===== src/rtl/qed_dup_encoder.sv =====
// QED duplicate encoder: passes originals through and queues register-remapped duplicates for replay.
// Optional sticky overflow flag port enabled by defining QED_DUP_OVERFLOW_FLAG_EN.
module qed_dup_encoder #(
  parameter int unsigned DEPTH = 16
) (
  input  logic        clk,
  input  logic        rst,
  input  logic [31:0] ifu_qed_instruction,
  input  logic        ena,
  input  logic        exec_dup,
  output logic [31:0] qed_ifu_instruction,
  output logic        vld_out,
  output logic        fifo_empty,
  output logic        fifo_full
`ifdef QED_DUP_OVERFLOW_FLAG_EN
  ,
  output logic        dup_overflow
`endif
);

  localparam int unsigned AW = (DEPTH > 1) ? $clog2(DEPTH) : 1;
  localparam int unsigned CW = $clog2(DEPTH + 1);
  localparam logic [31:0] NOP = 32'h1500_0000;

  logic [31:0]   mem [DEPTH];
  logic [AW-1:0] wr_ptr, rd_ptr;
  logic [CW-1:0] count;
  logic [5:0]    opcode6;
  logic          is_load, is_store, is_alureg, is_aluimm;
  logic [31:0]   dup_instr;
  logic          push, pop;

  assign fifo_empty = (count == '0);
  assign fifo_full  = (count == CW'(DEPTH));

  assign opcode6   = ifu_qed_instruction[31:26];
  assign is_load   = (opcode6 inside {6'h21, 6'h22, 6'h23, 6'h24, 6'h25, 6'h26}) &&
                     (ifu_qed_instruction[15:14] == 2'b00);
  assign is_store  = opcode6 inside {6'h35, 6'h36, 6'h37};
  assign is_alureg = (opcode6 == 6'h38);
  assign is_aluimm = opcode6 inside {6'h27, 6'h29, 6'h2A, 6'h2B, 6'h2C, 6'h2E};

  // Each register field keeps its low four bits and moves into the upper half of the register file.
  always_comb begin
    dup_instr = NOP;
    if (is_alureg) begin
      dup_instr        = ifu_qed_instruction;
      dup_instr[25:21] = {1'b1, ifu_qed_instruction[24:21]};
      dup_instr[20:16] = {1'b1, ifu_qed_instruction[19:16]};
      dup_instr[15:11] = {1'b1, ifu_qed_instruction[14:11]};
    end else if (is_aluimm) begin
      dup_instr        = ifu_qed_instruction;
      dup_instr[25:21] = {1'b1, ifu_qed_instruction[24:21]};
      dup_instr[20:16] = {1'b1, ifu_qed_instruction[19:16]};
    end else if (is_load) begin
      dup_instr        = ifu_qed_instruction;
      dup_instr[25:21] = {1'b1, ifu_qed_instruction[24:21]};
      dup_instr[20:16] = {1'b1, ifu_qed_instruction[19:16]};
      dup_instr[14]    = 1'b1;
    end else if (is_store) begin
      dup_instr        = ifu_qed_instruction;
      dup_instr[20:16] = {1'b1, ifu_qed_instruction[19:16]};
      dup_instr[15:11] = {1'b1, ifu_qed_instruction[14:11]};
      dup_instr[24]    = 1'b1;
    end
  end

  assign push = !rst && ena && !exec_dup && !fifo_full;
  assign pop  = !rst && ena &&  exec_dup && !fifo_empty;

  always_ff @(posedge clk) begin
    if (push) mem[wr_ptr] <= dup_instr;
  end

  always_ff @(posedge clk) begin
    if (rst) begin
      qed_ifu_instruction <= NOP;
      vld_out             <= 1'b0;
      wr_ptr              <= '0;
      rd_ptr              <= '0;
      count               <= '0;
    end else if (ena) begin
      if (!exec_dup) begin
        qed_ifu_instruction <= ifu_qed_instruction;
        vld_out             <= 1'b1;
        if (push) begin
          wr_ptr <= wr_ptr + AW'(1);
          count  <= count + CW'(1);
        end
      end else if (pop) begin
        qed_ifu_instruction <= mem[rd_ptr];
        vld_out             <= 1'b1;
        rd_ptr              <= rd_ptr + AW'(1);
        count               <= count - CW'(1);
      end else begin
        qed_ifu_instruction <= NOP;
        vld_out             <= 1'b0;
      end
    end else begin
      vld_out <= 1'b0;
    end
  end

`ifdef QED_DUP_OVERFLOW_FLAG_EN
  always_ff @(posedge clk) begin
    if (rst)
      dup_overflow <= 1'b0;
    else if (ena && !exec_dup && fifo_full)
      dup_overflow <= 1'b1;
  end
`endif

endmodule


===== config.mk =====
export PLATFORM = asap7
export DESIGN_NAME = qed_dup_encoder
export DESIGN_NICKNAME = d
export VERILOG_FILES = /design/src/rtl/qed_dup_encoder.sv
export SDC_FILE = /design/constraint.sdc
export NUM_CORES = 1
export LEC_CHECK = 0
export BUFFER_PORTS_ARGS = -buffer_cell BUFx2_ASAP7_75t_R
export CAP_MARGIN = 40
export CORE_MARGIN = 1
export CORE_UTILIZATION = 65
export CORNER = TC
export CTS_BUF_LIST = BUFx8_ASAP7_75t_R
export DETAILED_ROUTE_END_ITERATION = 12
export HOLD_SLACK_MARGIN = 5.0
export MAX_ROUTING_LAYER = M5
export PLACE_DENSITY = 0.81
export SYNTH_ARGS = -nofsm -noshare
export SYNTH_HDL_FRONTEND = slang
export SYNTH_SLANG_ARGS = --single-unit

===== constraint.sdc =====
# times in ps, capacitances in fF
create_clock -name clk -period 850 [get_ports clk]
set_input_delay 170 -clock clk [delete_from_list [all_inputs] [get_ports clk]]
set_output_delay 170 -clock clk [all_outputs]
set_load 10 [all_outputs]

==> results by group <==
STA
  – Fin crit share: 64.4%
  – Minimum clock period: 548 ps
  – Fmax: between 1.5 and 2 GHz
  – Slew HR: between 10% and 20%
  – Setup TNS: 0 ps
  – Worst hold margin: between 60 and 70 ps
  – Setup Skew: 5.42 ps
  – Unrepaired setup endpoints after global routing: no
  – Final setup violation count: 0
  – Final Hold Vio Count: 0
  – Slew Limit Fails: 0
  – Worst setup margin: roughly 300 ps
  – Slew @ Worst Pin: between 200 and 300 ps

Worst setup path
  – Kind of critical path: input port to flop
  – CP Capture Type: flop
  – CP startpoint kind: input port
  – CP endpoint: mem[8][11]$_DFFE_PP_
  – CP max FO: 35
  – R2R depth: 6
  – Crit path from: ena
  – Worst stage delay on the critical path: between 100 and 150 ps
  – Worst reg2reg endpoint: mem[8][11]$_DFFE_PP_
  – R2r startpoint: wr_ptr[3]$_SDFFE_PP0P_
  – Critical Path Slowest Stage Cell: AND4x1
  – R2R Setup Slk: roughly 370 ps
  – Worst-path cell chain: BUFx2 > AND3x1 > AND2x4 > AND4x1 > BUFx3 > NOR2x1 > AO21x2
  – Data required time of the worst path: around 930 ps
  – Data arrival, critical path: 627 ps

Global routing
  – Vias in the first global route: 23311
  – Congestion Overflow GR: 0
  – Pin count of the biggest net entering global routing: between 100 and 150
  – First-pass GRT wire length: approximately 13000 µm
  – Total track usage: approximately a fifth

Clocking
  – Clock slew seen by the registers of the worst setup and hold paths: between 10 and 15 ps
  – Setup Fix Bufs, Post-CTS: 0
  – Cts bufs inserted: between 60 and 70
  – Hold_buf cts: 0
  – H-tree Lvls: 3
  – CTS Sinks: ~550
  – TritonCTS clock tree: done
  – Worst skew pair latency: 88 ps
  – Post-CTS Resized: 0
  – Root Driver: BUFx8
  – CTS Buffer Depth: 3

Die
  – Chip height: 26.2 µm
  – Core ar.: roughly 580 µm²
  – Die area: 686 µm²
  – FP Rows: 89
  – Die width: approximately 26 µm
  – Ports: slightly above 70
  – Starting Density: 65.6%

Place
  – Global placer's final weighted congestion: 0.664
  – HPWL Detailed: between 4000 and 5000 µm
  – Post-placement setup slack: approximately 230 ps
  – DP Cell Count: approximately 3000
  – # port buffers: 70

Logic synthesis
  – Post-synth top area share: between 40% and 50%
  – Mapped Cells: between 3000 and 4000
  – Synth unique cells: 39
  – Synthesized cell area: around 380 µm²
  – Area leader, netlist: DFFHQNx1
  – Sequential area share after synthesis: between 40% and 50%
  – Area contributors post-synth: DFFHQNx1 42%, NAND2x1 8.0%, AO21x1 7.7%
  – Synthesized area per cell: 0.125 µm²
  – #FFs+latches synth: 546
  – Yosys Warn Count: 1
  – Ys flop type: DFFHQNx1
  – Post-synthesis async set-or-reset flop share: 0%
  – Post-Syn Nets: a little over 3000

Finish
  – Area delta synth->final: 2.56%
  – Final net count: around 3000
  – Share of cells above drive strength 1: between 30% and 40%
  – ANT cells: 0
  – Layout fillers: around 2900
  – Non-Filler Instances: between 3000 and 4000
  – Final core occ: between 60% and 70%

Min path
  – Hold Crit Depth: 2
  – Hold crit path type: flop to flop

Drt
  – Initial DRC count: roughly 600
  – Total number of vias: 26236
  – Vias per Instance: roughly 8.3
  – WL final: approximately 8400 µm
  – WL/cell: 2.65 µm
  – Max Used Layer: M5
  – ANT nets after route: 0
  – Drt pass-1 iters: 5
  – WL M2: between 2000 and 3000 µm
  – M4 wire length: approximately 1100 µm
  – Drt drc: 0
  – M3 WL: roughly 4200 µm

Job
  – Maxcap violations: 0

Power
  – PD cells: 4120 nW/µm²
  – Leak: 0.409 µW
  – Maximum vdd ir drop: about 0.0015 V

Status
  – Status: finished clean
[flip-flops by register name (all words and copies together), names as in the netlist, named ones only]
| signal | cells |
|---|---|
| count | 5 |
| rd_ptr | 4 |
| wr_ptr | 4 |
| vld_out | 1 |
| mem | 496 |
| qed_ifu_instruction | 32 |
[synth_stat cells, types with 2 or more instances]
cell type / count
DFFHQNx1: 546
NAND2x1: 348
AO21x1: 334
INVx1: 288
AND2x2: 262
OA211x2: 239
NOR2x1: 196
BUFx2: 193
OA21x2: 161
OR3x1: 124
AO21x2: 100
AND3x1: 51
AO221x1: 46
BUFx3: 42
BUFx6f: 21
AND4x1: 15
AND2x4: 14
OR4x1: 11
OR2x2: 9
XNOR2x2: 6
OAI21x1: 5
AOI21x1: 4
BUFx12f: 3
NAND2x2: 3
OR4x2: 3
AND3x2: 2
AND5x2: 2
INVx2: 2
OR3x2: 2
XOR2x2: 2
[report_power, final]
part	switching [µW]	internal [µW]
Sequential	18.9	804
Combinational	95.0	87.6
Clock	268	336
[critical path: cells and delay by family]
kind,cells,cell delay (ps)
AOI/OAI and AO/OA,1,28
buffers and inverters,2,149
and+or+nand+nor,4,248
[routing by layer]
metal,GRT usage (%),vias up
M7,-,-
M2,34.2,14271
M3,30.6,1841
M6,-,0
M1,-,9918
M5,2.65,0
M4,3.43,206
[layout by cell type (no fill, tap or decap), types with 3 or more instances in the layout]
| cell type | netlist | layout |
|---|---|---|
| OAI21x1 | 5 | 5 |
| INVx2 | 2 | 7 |
| INVx1 | 288 | 312 |
| DFFHQNx1 | 546 | 543 |
| OR4x1 | 11 | 11 |
| AO21x2 | 100 | 100 |
| NAND2x1 | 348 | 348 |
| NAND2x2 | 3 | 3 |
| BUFx24 | 0 | 4 |
| OR4x2 | 3 | 3 |
| OR3x1 | 124 | 124 |
| BUFx6f | 21 | 6 |
| OA211x2 | 239 | 239 |
| BUFx3 | 42 | 22 |
| XNOR2x2 | 6 | 6 |
| AND2x4 | 14 | 14 |
| BUFx2 | 193 | 70 |
| AND3x1 | 51 | 51 |
| BUFx8 | 0 | 83 |
| AO21x1 | 334 | 334 |
| OR2x2 | 9 | 9 |
| AND4x1 | 15 | 15 |
| OA21x2 | 161 | 161 |
| AOI21x1 | 4 | 4 |
| AND2x2 | 262 | 262 |
| AO221x1 | 46 | 46 |
| NOR2x1 | 196 | 196 |
| INVx3 | 1 | 3 |
[final cells by class]
cell class              count  area (µm²)  area share, %
multi-input cells        1946         187           47.9
clock inverters            31        1.44          0.370
inverters                 291        12.8           3.29
repair buffers            104        10.2           2.61
well taps                 178        5.19           1.33
clock buffers              83        14.5           3.72
flip-flops and latches    546         159           40.8
[stage by stage]
stage	cell area, µm²	power [µW]
2_1_floorplan	381	1010
3_3_place_gp	372	1020
3_5_place_dp	373	1030
4_1_cts	389	1610
5_1_grt	390	1640
6_report	390	1610
[cells by family (layout without fill, tap and decap cells)]
kind of cell	Yosys count	count (layout)	synth area share [%]
AOI/OAI and AO/OA	890	890	24.1
xor gates and xnor gates	8	8	0.337
adders and majority gates	1	1	0.0536
buffers and inverters	551	509	9.06
DFF	546	546	41.8
and+or+nand+nor	1047	1047	24.6
[worst min path at each step]
stage | end | start | slack, ps
2_1_floorplan | mem[0][24]$_DFFE_PP_ | mem[0][24]$_DFFE_PP_ | 64
3_3_place_gp | flop | rd_ptr[2]$_SDFFE_PP0P_ | 62
3_5_place_dp | flop | rd_ptr[2]$_SDFFE_PP0P_ | 63
4_1_cts | mem[2][24]$_DFFE_PP_ | mem[2][24]$_DFFE_PP_ | 65
5_1_grt | mem[2][24]$_DFFE_PP_ | mem[2][24]$_DFFE_PP_ | 66
6_report | mem[2][24]$_DFFE_PP_ | mem[2][24]$_DFFE_PP_ | 66
(Power assumes the default switching activity.)
